File: config.mk
export PLATFORM = asap7
export DESIGN_NAME = axi_burst_addr_gen
export DESIGN_NICKNAME = d
export VERILOG_FILES = /design/src/rtl/axi_pack.sv /design/src/rtl/axi_beat_strb.sv /design/src/rtl/axi_burst_addr_gen.sv
export SDC_FILE = /design/constraint.sdc
export NUM_CORES = 1
export LEC_CHECK = 0
export BUFFER_PORTS_ARGS = -buffer_cell BUFx2_ASAP7_75t_R
export CAP_MARGIN = 10
export CORE_UTILIZATION = 50
export CORNER = TC
export CTS_BUF_LIST = BUFx16f_ASAP7_75t_R
export CTS_CLUSTER_SIZE = 16
export DETAILED_ROUTE_END_ITERATION = 16
export PLACE_DENSITY = 0.7
export SETUP_SLACK_MARGIN = 15.0
export SLEW_MARGIN = 0
export SYNTH_ARGS = -nofsm -noshare
export SYNTH_HDL_FRONTEND = slang
export SYNTH_HIERARCHICAL = 1
export SYNTH_MINIMUM_KEEP_SIZE = 0
export SYNTH_SLANG_ARGS = --single-unit
File: constraint.sdc
# times in ps, capacitances in fF
create_clock -name clk -period 1250 [get_ports clk]
set_input_delay 250 -clock clk [delete_from_list [all_inputs] [get_ports clk]]
set_output_delay 250 -clock clk [all_outputs]
set_load 2 [all_outputs]
File: src/rtl/axi_pack.sv
// Shared AXI transaction types and helpers for the address-channel front end.
package axi_pack;

    typedef logic [7:0] len_t;
    typedef logic [2:0] size_t;
    typedef logic [1:0] burst_t;

    localparam burst_t BURST_FIXED = 2'b00;
    localparam burst_t BURST_INCR  = 2'b01;
    localparam burst_t BURST_WRAP  = 2'b10;

    localparam int PAGE_BITS = 12;

    typedef enum logic [1:0] {
        ST_IDLE,
        ST_BURST,
        ST_ERR
    } gen_state_t;

    // WRAP bursts are restricted to 2, 4, 8 or 16 beats.
    function automatic logic wrap_len_legal(input len_t len);
        return (len == 8'd1) || (len == 8'd3) || (len == 8'd7) || (len == 8'd15);
    endfunction

endpackage

File: src/rtl/axi_beat_strb.sv
// Byte-lane strobe for one beat: lanes from the address offset up to the end
// of the size-aligned container.
module axi_beat_strb
    import axi_pack::*;
#(
    parameter int ADDR_W = 32,
    parameter int DATA_W = 64
) (
    input  logic [ADDR_W-1:0]   i_addr,
    input  size_t               i_size,
    output logic [DATA_W/8-1:0] o_strb
);

    localparam int NB = DATA_W / 8;

    logic [ADDR_W-1:0] w_s;
    logic [ADDR_W-1:0] w_off;
    logic [ADDR_W-1:0] w_end;

    always_comb begin
        w_s   = ADDR_W'(1) << i_size;
        w_off = i_addr & ADDR_W'(NB - 1);
        w_end = (w_off & ~(w_s - ADDR_W'(1))) + w_s;
        for (int i = 0; i < NB; i++) begin
            o_strb[i] = (ADDR_W'(i) >= w_off) && (ADDR_W'(i) < w_end);
        end
    end

endmodule

File: src/rtl/axi_burst_addr_gen.sv
// Expands one AXI AW/AR command into a registered per-beat address/strobe stream,
// rejecting protocol-violating commands with a one-cycle error pulse.
module axi_burst_addr_gen
    import axi_pack::*;
#(
    parameter int ADDR_W = 32,
    parameter int DATA_W = 64,
    parameter int ID_W   = 4
) (
    input  logic                clk,
    input  logic                rst,
    input  logic                cmd_valid_i,
    output logic                cmd_ready_o,
    input  logic [ADDR_W-1:0]   cmd_addr_i,
    input  len_t                cmd_len_i,
    input  size_t               cmd_size_i,
    input  burst_t              cmd_burst_i,
    input  logic [ID_W-1:0]     cmd_id_i,
    output logic                beat_valid_o,
    input  logic                beat_ready_i,
    output logic [ADDR_W-1:0]   beat_addr_o,
    output logic [DATA_W/8-1:0] beat_strb_o,
    output len_t                beat_idx_o,
    output logic                beat_last_o,
    output logic [ID_W-1:0]     beat_id_o,
    output logic                err_o,
    output logic [ID_W-1:0]     err_id_o
);

    localparam int NB     = DATA_W / 8;
    localparam int NB_LOG = $clog2(NB);
    localparam logic [ADDR_W-1:0] ONE = ADDR_W'(1);

    gen_state_t        r_state;
    logic              r_beat_valid;
    logic              r_last;
    logic              r_err;
    logic [ADDR_W-1:0] r_addr;
    logic [ADDR_W-1:0] r_base;
    logic [NB-1:0]     r_strb;
    len_t              r_idx;
    len_t              r_len;
    size_t             r_size;
    burst_t            r_burst;
    logic [ID_W-1:0]   r_id;
    logic [ID_W-1:0]   r_err_id;

    logic [ADDR_W-1:0] w_cmd_s;
    logic [ADDR_W-1:0] w_cmd_aligned;
    logic [ADDR_W-1:0] w_cmd_span;
    logic [ADDR_W-1:0] w_cmd_last_byte;
    logic [ADDR_W-1:0] w_cmd_wrap_lower;
    logic              w_cmd_legal;
    logic              w_cmd_ready;
    logic              w_cmd_accept;
    logic              w_beat_hs;

    always_comb begin
        w_cmd_s          = ONE << cmd_size_i;
        w_cmd_aligned    = cmd_addr_i & ~(w_cmd_s - ONE);
        w_cmd_span       = (ADDR_W'(cmd_len_i) + ONE) << cmd_size_i;
        w_cmd_last_byte  = w_cmd_aligned + w_cmd_span - ONE;
        w_cmd_wrap_lower = cmd_addr_i & ~(w_cmd_span - ONE);

        w_cmd_legal = 1'b1;
        if (cmd_burst_i == 2'b11) w_cmd_legal = 1'b0;
        if (int'(cmd_size_i) > NB_LOG) w_cmd_legal = 1'b0;
        if (cmd_burst_i == BURST_WRAP &&
            (!wrap_len_legal(cmd_len_i) || (cmd_addr_i & (w_cmd_s - ONE)) != '0))
            w_cmd_legal = 1'b0;
        if (cmd_burst_i == BURST_INCR &&
            w_cmd_last_byte[ADDR_W-1:PAGE_BITS] != cmd_addr_i[ADDR_W-1:PAGE_BITS])
            w_cmd_legal = 1'b0;
    end

    assign w_beat_hs    = r_beat_valid && beat_ready_i;
    assign w_cmd_ready  = (r_state == ST_IDLE) || (r_state == ST_BURST && w_beat_hs && r_last);
    assign w_cmd_accept = cmd_valid_i && w_cmd_ready;

    // r_base holds the aligned start for INCR and the wrap boundary for WRAP.
    logic [ADDR_W-1:0] w_step_s;
    logic [ADDR_W-1:0] w_span;
    logic [ADDR_W-1:0] w_wrap_inc;
    logic [ADDR_W-1:0] w_next_addr;
    logic [ADDR_W-1:0] w_sel_addr;
    len_t              w_idx_nxt;
    size_t             w_sel_size;
    logic [NB-1:0]     w_strb_nxt;

    always_comb begin
        w_step_s   = ONE << r_size;
        w_span     = (ADDR_W'(r_len) + ONE) << r_size;
        w_idx_nxt  = r_idx + len_t'(1);
        w_wrap_inc = r_addr + w_step_s;
        case (r_burst)
            BURST_INCR: w_next_addr = r_base + (ADDR_W'(w_idx_nxt) << r_size);
            BURST_WRAP: w_next_addr = (w_wrap_inc == r_base + w_span) ? r_base : w_wrap_inc;
            default:    w_next_addr = r_addr;
        endcase
        w_sel_addr = w_cmd_accept ? cmd_addr_i : w_next_addr;
        w_sel_size = w_cmd_accept ? cmd_size_i : r_size;
    end

    axi_beat_strb #(
        .ADDR_W (ADDR_W),
        .DATA_W (DATA_W)
    ) u_strb (
        .i_addr (w_sel_addr),
        .i_size (w_sel_size),
        .o_strb (w_strb_nxt)
    );

    always_ff @(posedge clk) begin
        if (rst) begin
            r_state      <= ST_IDLE;
            r_beat_valid <= 1'b0;
            r_last       <= 1'b0;
            r_err        <= 1'b0;
            r_addr       <= '0;
            r_base       <= '0;
            r_strb       <= '0;
            r_idx        <= '0;
            r_len        <= '0;
            r_size       <= '0;
            r_burst      <= BURST_FIXED;
            r_id         <= '0;
            r_err_id     <= '0;
        end else begin
            r_err <= 1'b0;
            if (w_cmd_accept) begin
                if (w_cmd_legal) begin
                    r_state      <= ST_BURST;
                    r_beat_valid <= 1'b1;
                    r_addr       <= cmd_addr_i;
                    r_base       <= (cmd_burst_i == BURST_WRAP) ? w_cmd_wrap_lower : w_cmd_aligned;
                    r_strb       <= w_strb_nxt;
                    r_idx        <= '0;
                    r_last       <= (cmd_len_i == '0);
                    r_len        <= cmd_len_i;
                    r_size       <= cmd_size_i;
                    r_burst      <= cmd_burst_i;
                    r_id         <= cmd_id_i;
                end else begin
                    r_state      <= ST_ERR;
                    r_beat_valid <= 1'b0;
                    r_err        <= 1'b1;
                    r_err_id     <= cmd_id_i;
                end
            end else if (r_state == ST_BURST && w_beat_hs) begin
                if (r_last) begin
                    r_state      <= ST_IDLE;
                    r_beat_valid <= 1'b0;
                end else begin
                    r_addr <= w_next_addr;
                    r_strb <= w_strb_nxt;
                    r_idx  <= w_idx_nxt;
                    r_last <= (w_idx_nxt == r_len);
                end
            end else if (r_state == ST_ERR) begin
                r_state <= ST_IDLE;
            end
        end
    end

    assign cmd_ready_o  = w_cmd_ready;
    assign beat_valid_o = r_beat_valid;
    assign beat_addr_o  = r_addr;
    assign beat_strb_o  = r_strb;
    assign beat_idx_o   = r_idx;
    assign beat_last_o  = r_last;
    assign beat_id_o    = r_id;
    assign err_o        = r_err;
    assign err_id_o     = r_err_id;

endmodule

==> results of run 1 <==
==> how the worst max path moves through the flow <==
stage,depth (start not counted),to,startpoint,slack [ps]
floorplan,20,beat_addr_o[15],cmd_len_i[1],350
global placement,18,beat_addr_o[30],cmd_size_i[0],230
detailed placement,18,beat_addr_o[30],cmd_size_i[0],221
CTS,20,beat_strb_o[5],r_len[0],245
global route,20,beat_strb_o[5],r_len[0],208
finish,20,beat_strb_o[5],r_len[0],226
==> per-layer routing <==
layer / GRT usage / wire length [µm] / vias to the layer above
M6: 0 / 0 / 0
M5: 0.02641 / 206 / 0
M1: - / - / 7082
M7: 0 / 0 / -
M4: 0.03236 / 692 / 186
M2: 0.3006 / 2179 / 10420
M3: 0.2758 / 3058 / 1378
==> layout make-up <==
class / count / share of cell area
multi-input combinational: 1531 / 0.7558
sequential: 106 / 0.1320
timing repair buffer: 124 / 0.03931
inverter: 184 / 0.03446
tap: 156 / 0.01941
clock buffer: 10 / 0.01369
clock inverter: 6 / 0.005350
==> state kept, by name (all words and copies together), names as in the netlist <==
register and flops:
beat_addr_o 32, r_base 32, beat_idx_o 8, beat_strb_o 8, r_len 8, beat_id_o 4, err_id_o 4, r_size 3
r_burst 2, r_state 2, beat_last_o 1, beat_valid_o 1, err_o 1
==> cells in the final DEF (no fill, tap or decap), types with 8 or more instances in the layout <==
master / n
NOR2x1: 87
OR4x1: 56
OA31x2: 39
NAND2x1: 136
BUFx3: 12
OA22x2: 10
NOR3x1: 23
AO32x1: 26
XNOR2x2: 129
DFFHQNx1: 104
XOR2x2: 19
OAI22x1: 10
AOI21x1: 32
OAI21x1: 39
AND2x2: 104
OA21x2: 99
NAND3x1: 19
AO31x2: 13
AO21x1: 100
AO221x1: 46
INVx1: 182
OA211x2: 93
BUFx2: 112
OR2x2: 79
AO22x1: 24
AND5x1: 8
AND3x1: 92
OR3x1: 103
AOI211x1: 20
MAJx2: 8
OR5x1: 27
AND4x1: 39
AO211x2: 17
BUFx16f: 10
==> critical path: stages, from the launching register on <==
cell and delay [ps]:
DFFHQNx1 123, OR4x1 118, OR3x1 71, OR3x1 36, OA211x2 46, XNOR2x1 41, NOR2x1 29, AND3x1 34
AO21x2 42, AND5x2 47, XNOR2x1 30, AND5x2 47, AND5x2 48, NAND2x2 45, AND4x1 33, OR4x1 40
AND2x2 34, OA21x2 28, OR3x1 30, OA211x2 36, OA211x2 32
==> metrics by stage <==
stage	instances	area, µm²
floorplan	1969	227.4
global placement	2101	229.9
finish	2117	234.4
detailed placement	2101	229.9
CTS	2117	234.4
global route	2117	234.4
==> power by group through the flow <==
stage / combinational [µW] / sequential (µW) / clock, µW
finish: 186 / 125 / 110
global route: 193 / 125 / 112
CTS: 185 / 125 / 109
detailed placement: 184 / 128 / 0
global placement: 183 / 128 / 0
floorplan: 167 / 122 / 0
==> impl_metrics.tcl, run 1 <==
set metrics [dict create \
    outcome "finished clean" \
    ant_nets 0 \
    vias 19060 \
    multi_input_area_um2 177.1 \
    die_area_um2 544.1 \
    netlist_instances 1969 \
    grt_usage 0.1313 \
    fin_util 0.5231 \
    cts_made_buffers 9 \
    min_from "beat_id_o[2]" \
    clock_skew_ps 6.483 \
    path_class "flop to flop" \
    dp_hpwl_mm 4.624 \
    synth_nets 2027 \
    p_sw_frac 0.3786 \
    ioPinCount 113 \
    grt_pass1_wl_mm 9.086 \
    gp_congestion 0.6275 \
    p_switching_uw 159.3 \
    drt_pass1_iterations 4 \
    worstMarginPinSlew_ps 215.9 \
    r2r_end "beat_strb_o[5]" \
    cellLeakagePower_uw 0.2150 \
    hold_buffers 0 \
    drive_gt1_frac 0.3942 \
    finalSetupTns_ps 0 \
    worstHoldPathCells 2 \
    grt_pass1_vias 16600 \
    dieHeight_um 23.33 \
    finalSetupViolations 0 \
    slew_violations 0 \
    cts.reportedPaths.clkPinSlew_ps 17 \
    ctsResizeCount 0 \
    grt_start_max_net_pins 79 \
    p_int_uw 261.2 \
    wire_per_inst_um 2.898 \
    drt_iter0_markers 536 \
    coreArea_um2 448.1 \
    num-fill-cells 2339 \
    crit_fanout 28 \
    hold_path.class "flop to flop" \
    netlist_area_um2 227.4 \
    clock_latency_ps 53 \
    postRouteWirelength_mm 6.136 \
    finalHoldViolations 0 \
    clkPwrFrac 0.261 \
    cts_buffer_depth 2 \
    period_needed_ps 1024 \
    post-cts-setup-buffers 0 \
    nNetsFinal 2014 \
    cts_tree "done" \
    cts_root_buffer "BUFx16f" \
    dp_worst_setup_slack_ps 221.1 \
    port_buffers 112 \
    relSlewSlack 0.3252 \
    dieWidth_um 23.33 \
    end_kind "flop" \
    drv_cap 0 \
    rsz0062_at_grt "false" \
    start_util 0.5075 \
    rows 78 \
    required_ps 1295 \
    whs_ps 75.87 \
    layout_setup_ws_ps 226.4 \
    power_frac_comb 0.443 \
    grt-ovfl-total 0 \
    r2r_cells 20 \
    powerDensity_mw_per_mm2 1795 \
    final.period_utilization 0.8189 \
    hold_end "beat_id_o[2]" \
    regArea_um2 30.94 \
    h-tree-depth 3 \
    arrival_ps 1068 \
    area_growth_pct 3.064 \
    drc_errors 0 \
    start_kind "flop" \
    yosys_warnings 33 \
    finalPower_uw 420.7 \
    diodes 0 \
    syn_area_per_cell_um2 0.1155 \
    max_freq_mhz 976.9 \
    p_seq_frac 0.296 \
    r2r_slack_ps 226 \
    r2r_start "r_len[0]" \
    peakVddDrop_uv 1147 \
    cts.sinks 106 \
    via_per_inst 9.004 \
]
Power figures use the tool's default switching activity.
==> run 2, diff against run 1 <==
--- a/config.mk
+++ b/config.mk
@@ -5,6 +5,7 @@
 export SDC_FILE = /design/constraint.sdc
 export NUM_CORES = 1
 export LEC_CHECK = 0
+export ABC_AREA = 1
 export BUFFER_PORTS_ARGS = -buffer_cell BUFx2_ASAP7_75t_R
 export CAP_MARGIN = 10
 export CORE_UTILIZATION = 50
==> constraint.sdc (replaced) <==
# times in ps, capacitances in fF
create_clock -name clk -period 1040 [get_ports clk]
set_input_delay 208 -clock clk [delete_from_list [all_inputs] [get_ports clk]]
set_output_delay 208 -clock clk [all_outputs]
set_load 2 [all_outputs]
==> run 2 against run 1 <==
- die area up 10%
- maximum frequency up 9.1%
- first-iteration DRC count down 28%
- critical path depth up 11
- register-to-register slack worse by 120 ps
- largest power group unchanged
==> impl_metrics.tcl, run 2 <==
set metrics [dict create \
    vias 20170 \
    clock_skew_ps 6.641 \
    grt-ovfl-total 0 \
    ant_nets 0 \
    power_frac_comb 0.469 \
    hold_path.class "flop to flop" \
    wl_m2_mm 2.346 \
    finalHoldViolations 0 \
    p_seq_frac 0.272 \
    hold_end "r_burst[1]" \
    drt_pass1_iterations 6 \
    cts_made_buffers 9 \
    cts_buffer_depth 2 \
    min_from "r_burst[1]" \
    drive_gt1_frac 0.2068 \
    postRouteWirelength_mm 6.639 \
    final_cell_area_um2 263.6 \
    rsz0062_at_grt "false" \
    grt_usage 0.1350 \
    dieWidth_um 24.46 \
    layout_setup_ws_ps 101.7 \
    cp_slowest_stage_delay_ps 98 \
    rows 82 \
    netlist_area_um2 252.2 \
    hold_buffers 0 \
    ioPinCount 113 \
    syn_area_per_cell_um2 0.1081 \
    required_ps 1074 \
    critPathTopFamily "simple AND/OR/NAND/NOR gates" \
    grt_pass1_vias 18240 \
    cts.reportedPaths.clkPinSlew_ps 17 \
    area_growth_pct 4.515 \
    peakVddDrop_uv 1196 \
    crit_start "r_size[1]" \
    cts_tree "done" \
    grt_start_max_net_pins 61 \
    num-fill-cells 2709 \
    drv_cap 0 \
    r2r_start "r_size[1]" \
    synth_nets 2391 \
    via_per_inst 7.915 \
    placed_cell_area_um2 258.4 \
    drt_iter0_markers 385 \
    wl_m3_mm 3.427 \
    die_area_um2 598.2 \
    final.period_utilization 0.9022 \
    finalSetupViolations 0 \
    r2r_end "beat_strb_o[1]" \
    cts.sinks 106 \
    crit_fanout 17 \
    coreArea_um2 496.2 \
    ctsResizeCount 0 \
    outcome "finished clean" \
    yosys_warnings 33 \
    dp_worst_setup_slack_ps 105.1 \
    dp_hpwl_mm 5.625 \
    relSlewSlack 0.07222 \
    netlist_instances 2333 \
    cts_root_buffer "BUFx16f" \
    slew_violations 0 \
    diodes 0 \
    arrival_ps 972 \
    p_int_uw 281.6 \
    worstHoldPathCells 1 \
    gp_congestion 0.6511 \
    clkPwrFrac 0.258 \
    clock_latency_ps 54 \
    p_switching_uw 223.1 \
    start_util 0.5083 \
    port_buffers 112 \
    powerDensity_mw_per_mm2 1915 \
    grt_pass1_wl_mm 10.05 \
    mostFrequentLayoutCell "INVx1" \
    h-tree-depth 3 \
    final_cell_mix "INVx1 (354), NAND2x1 (281), OAI21x1 (270)" \
    post-cts-setup-buffers 0 \
    r2r_cells 31 \
    drc_errors 0 \
    worstMarginPinSlew_ps 296.9 \
    nNetsFinal 2437 \
    fin_util 0.5313 \
    dr_wl_m4_um 710 \
    path_class "flop to flop" \
    cp_num_buf_inv 3 \
    r2r_slack_ps 102 \
    finalSetupTns_ps 0 \
    dieHeight_um 24.46 \
    wire_per_inst_um 2.606 \
    cellLeakagePower_uw 0.2265 \
    period_needed_ps 938.3 \
    start_kind "flop" \
    p_sw_frac 0.4419 \
    end_kind "flop" \
    slowest_stage "DFFHQNx2" \
    max_freq_mhz 1066 \
]
run 2: area by class of cell:
cell class | instances | area (µm²) | share of cell area
clock inverters | 7 | 2.318 | 0.008795
repair buffers | 136 | 10.44 | 0.03960
well taps | 164 | 4.782 | 0.01814
flip-flops and latches | 106 | 30.94 | 0.1174
inverters | 365 | 16.27 | 0.06173
clock buffers | 9 | 2.887 | 0.01095
multi-input cells | 1761 | 196.0 | 0.7434
run 2: stage by stage:
| step | instances | hold WS (ps) | total power (µW) |
|---|---|---|---|
| global route | 2548 | 61.37 | 518.7 |
| detailed placement | 2532 | 58.68 | 376.4 |
| CTS | 2548 | 58.63 | 503.7 |
| finish | 2548 | 57.81 | 504.9 |
| global placement | 2532 | 57.82 | 374.5 |
| floorplan | 2333 | 56.13 | 347.0 |
run 2: how the worst max path moves through the flow:
stage / to / slack (ps) / cells past startpoint
global route: beat_strb_o[1] / 73 / 31
global placement: r_size[0] / 106 / 21
floorplan: beat_strb_o[1] / 170 / 33
finish: beat_strb_o[1] / 102 / 31
CTS: beat_strb_o[1] / 116 / 31
detailed placement: beat_idx_o[1] / 105 / 24
run 2: power groups by stage:
stage	Sequential (µW)	Clock, µW	Combinational, µW
6_report	138	130	237
3_3_place_gp	141	0	233
4_1_cts	138	131	235
5_1_grt	138	135	246
2_1_floorplan	138	0	209
3_5_place_dp	141	0	235
run 2: worst reg2reg max path: cells and delay by family, from the launching register on:
kind	cells	stage delay [ps]
simple gates	18	431
flops	1	98
compound gates	6	130
fa+ha+maj	1	24
buf+inv	3	124
xor+xnor	3	114
run 2: per-layer routing:
layer  up-vias  part of all wire  GRT usage
M1        7681                 -          -
M2       11040              0.35     0.3005
M3        1299              0.52     0.2946
M4         147              0.11    0.03017
M5           0             0.023    0.02481
M6           0                 0          0
M7           -                 0          0
==> run 3, diff against run 2 <==
--- a/config.mk
+++ b/config.mk
@@ -5,7 +5,6 @@
 export SDC_FILE = /design/constraint.sdc
 export NUM_CORES = 1
 export LEC_CHECK = 0
-export ABC_AREA = 1
 export BUFFER_PORTS_ARGS = -buffer_cell BUFx2_ASAP7_75t_R
 export CAP_MARGIN = 10
 export CORE_UTILIZATION = 50
@@ -14,7 +13,6 @@
 export CTS_CLUSTER_SIZE = 16
 export DETAILED_ROUTE_END_ITERATION = 16
 export PLACE_DENSITY = 0.7
-export SETUP_SLACK_MARGIN = 15.0
 export SLEW_MARGIN = 0
 export SYNTH_ARGS = -nofsm -noshare
 export SYNTH_HDL_FRONTEND = slang
==> run 3 against run 2 <==
- maximum frequency increased by 0.74%
- combinational power fell by 4%
- critical path depth shrank 8
- sequential power rose by 7%
- non-clock buffer count did not move
- clock skew shrank 1.3 ps
- final cell count fell by 16%
- worst hold slack gained 18 ps
- design area shrank 11%
- register-to-register slack improved by 7 ps
==> impl_metrics.tcl, run 3 (synthesized netlist as in run 1, its figures left out) <==
set metrics [dict create \
    period_needed_ps 931.4 \
    coreArea_um2 448.1 \
    vias 19240 \
    end_kind "flop" \
    wire_per_inst_um 2.900 \
    wl_m2_mm 2.203 \
    r2r_slack_ps 109 \
    cts_made_buffers 9 \
    r2r_end "beat_strb_o[5]" \
    max_freq_mhz 1074 \
    crit_start "r_size[1]" \
    nNetsFinal 2026 \
    drv_cap 0 \
    drt_iter0_markers 671 \
    slowest_stage "DFFHQNx2" \
    dieWidth_um 23.33 \
    grt_pass1_wl_mm 9.157 \
    outcome "finished clean" \
    p_seq_frac 0.297 \
    required_ps 1088 \
    worstMarginPinSlew_ps 223.8 \
    gp_congestion 0.6259 \
    rsz0062_at_grt "false" \
    grt-ovfl-total 0 \
    postRouteWirelength_mm 6.175 \
    layout_setup_ws_ps 108.6 \
    r2r_cells 23 \
    p_sw_frac 0.3816 \
    final_cell_area_um2 235.3 \
    clock_latency_ps 53 \
    clock_skew_ps 5.351 \
    endpoint "beat_strb_o[5]" \
    finalSetupViolations 0 \
    finalHoldViolations 0 \
    grt_pass1_vias 16740 \
    post-cts-setup-buffers 0 \
    crit_fanout 33 \
    cts.reportedPaths.clkPinSlew_ps 16 \
    final_cell_mix "INVx1 (182), NAND2x1 (136), XNOR2x2 (129)" \
    via_per_inst 9.036 \
    path_depth 23 \
    p_switching_uw 190.2 \
    h-tree-depth 3 \
    rows 78 \
    powerDensity_mw_per_mm2 2118 \
    die_area_um2 544.1 \
    start_kind "flop" \
    start_util 0.5075 \
    cp_slowest_stage_delay_ps 78 \
    dr_wl_m4_um 659 \
    area_growth_pct 3.455 \
    grt_start_max_net_pins 116 \
    path_cells "AND2x2 > NAND2x1 > FAx1 > INVx1 > OR3x1 > AND2x2 > AO22x1 > OA22x2 > OR3x1 > OR4x1 > XNOR2x2 > XNOR2x2 > XNOR2x1 > AND5x2 > AND5x2 > AND2x4 > AND3x1 > OR4x1 > AND2x2 > OA21x2 > OR3x1 > OA211x2 > OA211x2" \
    clkPwrFrac 0.248 \
    ant_nets 0 \
    drt_pass1_iterations 5 \
    ctsResizeCount 0 \
    mostFrequentLayoutCell "INVx1" \
    dp_hpwl_mm 4.673 \
    dp.cells 2113 \
    ioPinCount 113 \
    p_int_uw 308.0 \
    drc_errors 0 \
    regArea_um2 30.94 \
    finalSetupTns_ps 0 \
    arrival_ps 979 \
    cts_tree "done" \
    cts.sinks 106 \
    final_cells 2129 \
    multi_input_area_um2 177.1 \
    hold_path.class "flop to flop" \
    final.period_utilization 0.8956 \
    grt_usage 0.1326 \
    num-fill-cells 2361 \
    worstHoldPathCells 2 \
    cellLeakagePower_uw 0.2163 \
    port_buffers 112 \
    power_frac_comb 0.456 \
    wl_m3_mm 3.178 \
    cts_root_buffer "BUFx16f" \
    cts_buffer_depth 2 \
    drive_gt1_frac 0.3979 \
    peakVddDrop_uv 1297 \
    relSlewSlack 0.3007 \
    dp_worst_setup_slack_ps 82.41 \
    dieHeight_um 23.33 \
    cp_num_buf_inv 1 \
    slew_violations 0 \
    placed_cell_area_um2 231.0 \
    hold_buffers 0 \
    diodes 0 \
    r2r_start "r_size[1]" \
    critPathTopFamily "simple AND/OR/NAND/NOR gates" \
    path_class "flop to flop" \
]
[run 3: cell types whose count changed in the layout (fill, tap and decap cells not counted), moves of 74 or more]
cell,delta
NAND2x1,-145
XNOR2x2,+107
OR3x1,+74
AOI21x1,-222
OAI21x1,-231
XOR2x2,-83
INVx1,-172
NOR2x1,-161
OA211x2,+89
[run 3: stage by stage]
step,util,power (µW),hold slack [ps]
6_report,0.5251,498.4,75.36
5_1_grt,0.5251,510.4,77.55
4_1_cts,0.5251,495.8,75.55
3_5_place_dp,0.5156,376.1,75.49
3_3_place_gp,0.5156,374.1,74.38
2_1_floorplan,-,346.5,72.65
[run 3: power by group through the flow]
stage | clock network, µW | registers [µW] | logic [µW]
final | 123 | 148 | 227
after global routing | 127 | 148 | 235
after CTS | 123 | 148 | 225
after detailed placement | 0 | 152 | 225
after global placement | 0 | 151 | 223
after floorplan | 0 | 146 | 200
[run 3: tightest hold or removal path, delay by kind of cell (launching register included)]
kind                   cells  cell delay [ps]
buffers and inverters      1                9
DFF                        1               48
AOI/OAI and AO/OA          1               31
[run 3: worst min-delay path by stage]
stage / from / slack, ps / end
detailed placement: beat_id_o[2] / 75 / beat_id_o[2]
global route: beat_id_o[2] / 78 / beat_id_o[2]
global placement: beat_last_o / 74 / beat_last_o
floorplan: beat_last_o / 73 / beat_last_o
finish: beat_id_o[2] / 75 / beat_id_o[2]
CTS: beat_id_o[2] / 76 / beat_id_o[2]
[run 3: area by class of cell]
| class | instances | area share |
|---|---|---|
| clock buffer | 9 | 0.01227 |
| clock inverter | 7 | 0.005763 |
| inverter | 184 | 0.03433 |
| multi-input combinational | 1531 | 0.7529 |
| sequential | 106 | 0.1315 |
| tap | 156 | 0.01933 |
| timing repair buffer | 136 | 0.04387 |
[run 3: layer usage]
metal | part of all wire | track usage
M7 | 0 | 0
M6 | 0 | 0
M3 | 0.51 | 0.2890
M2 | 0.36 | 0.3040
M4 | 0.11 | 0.02668
M5 | 0.022 | 0.01790
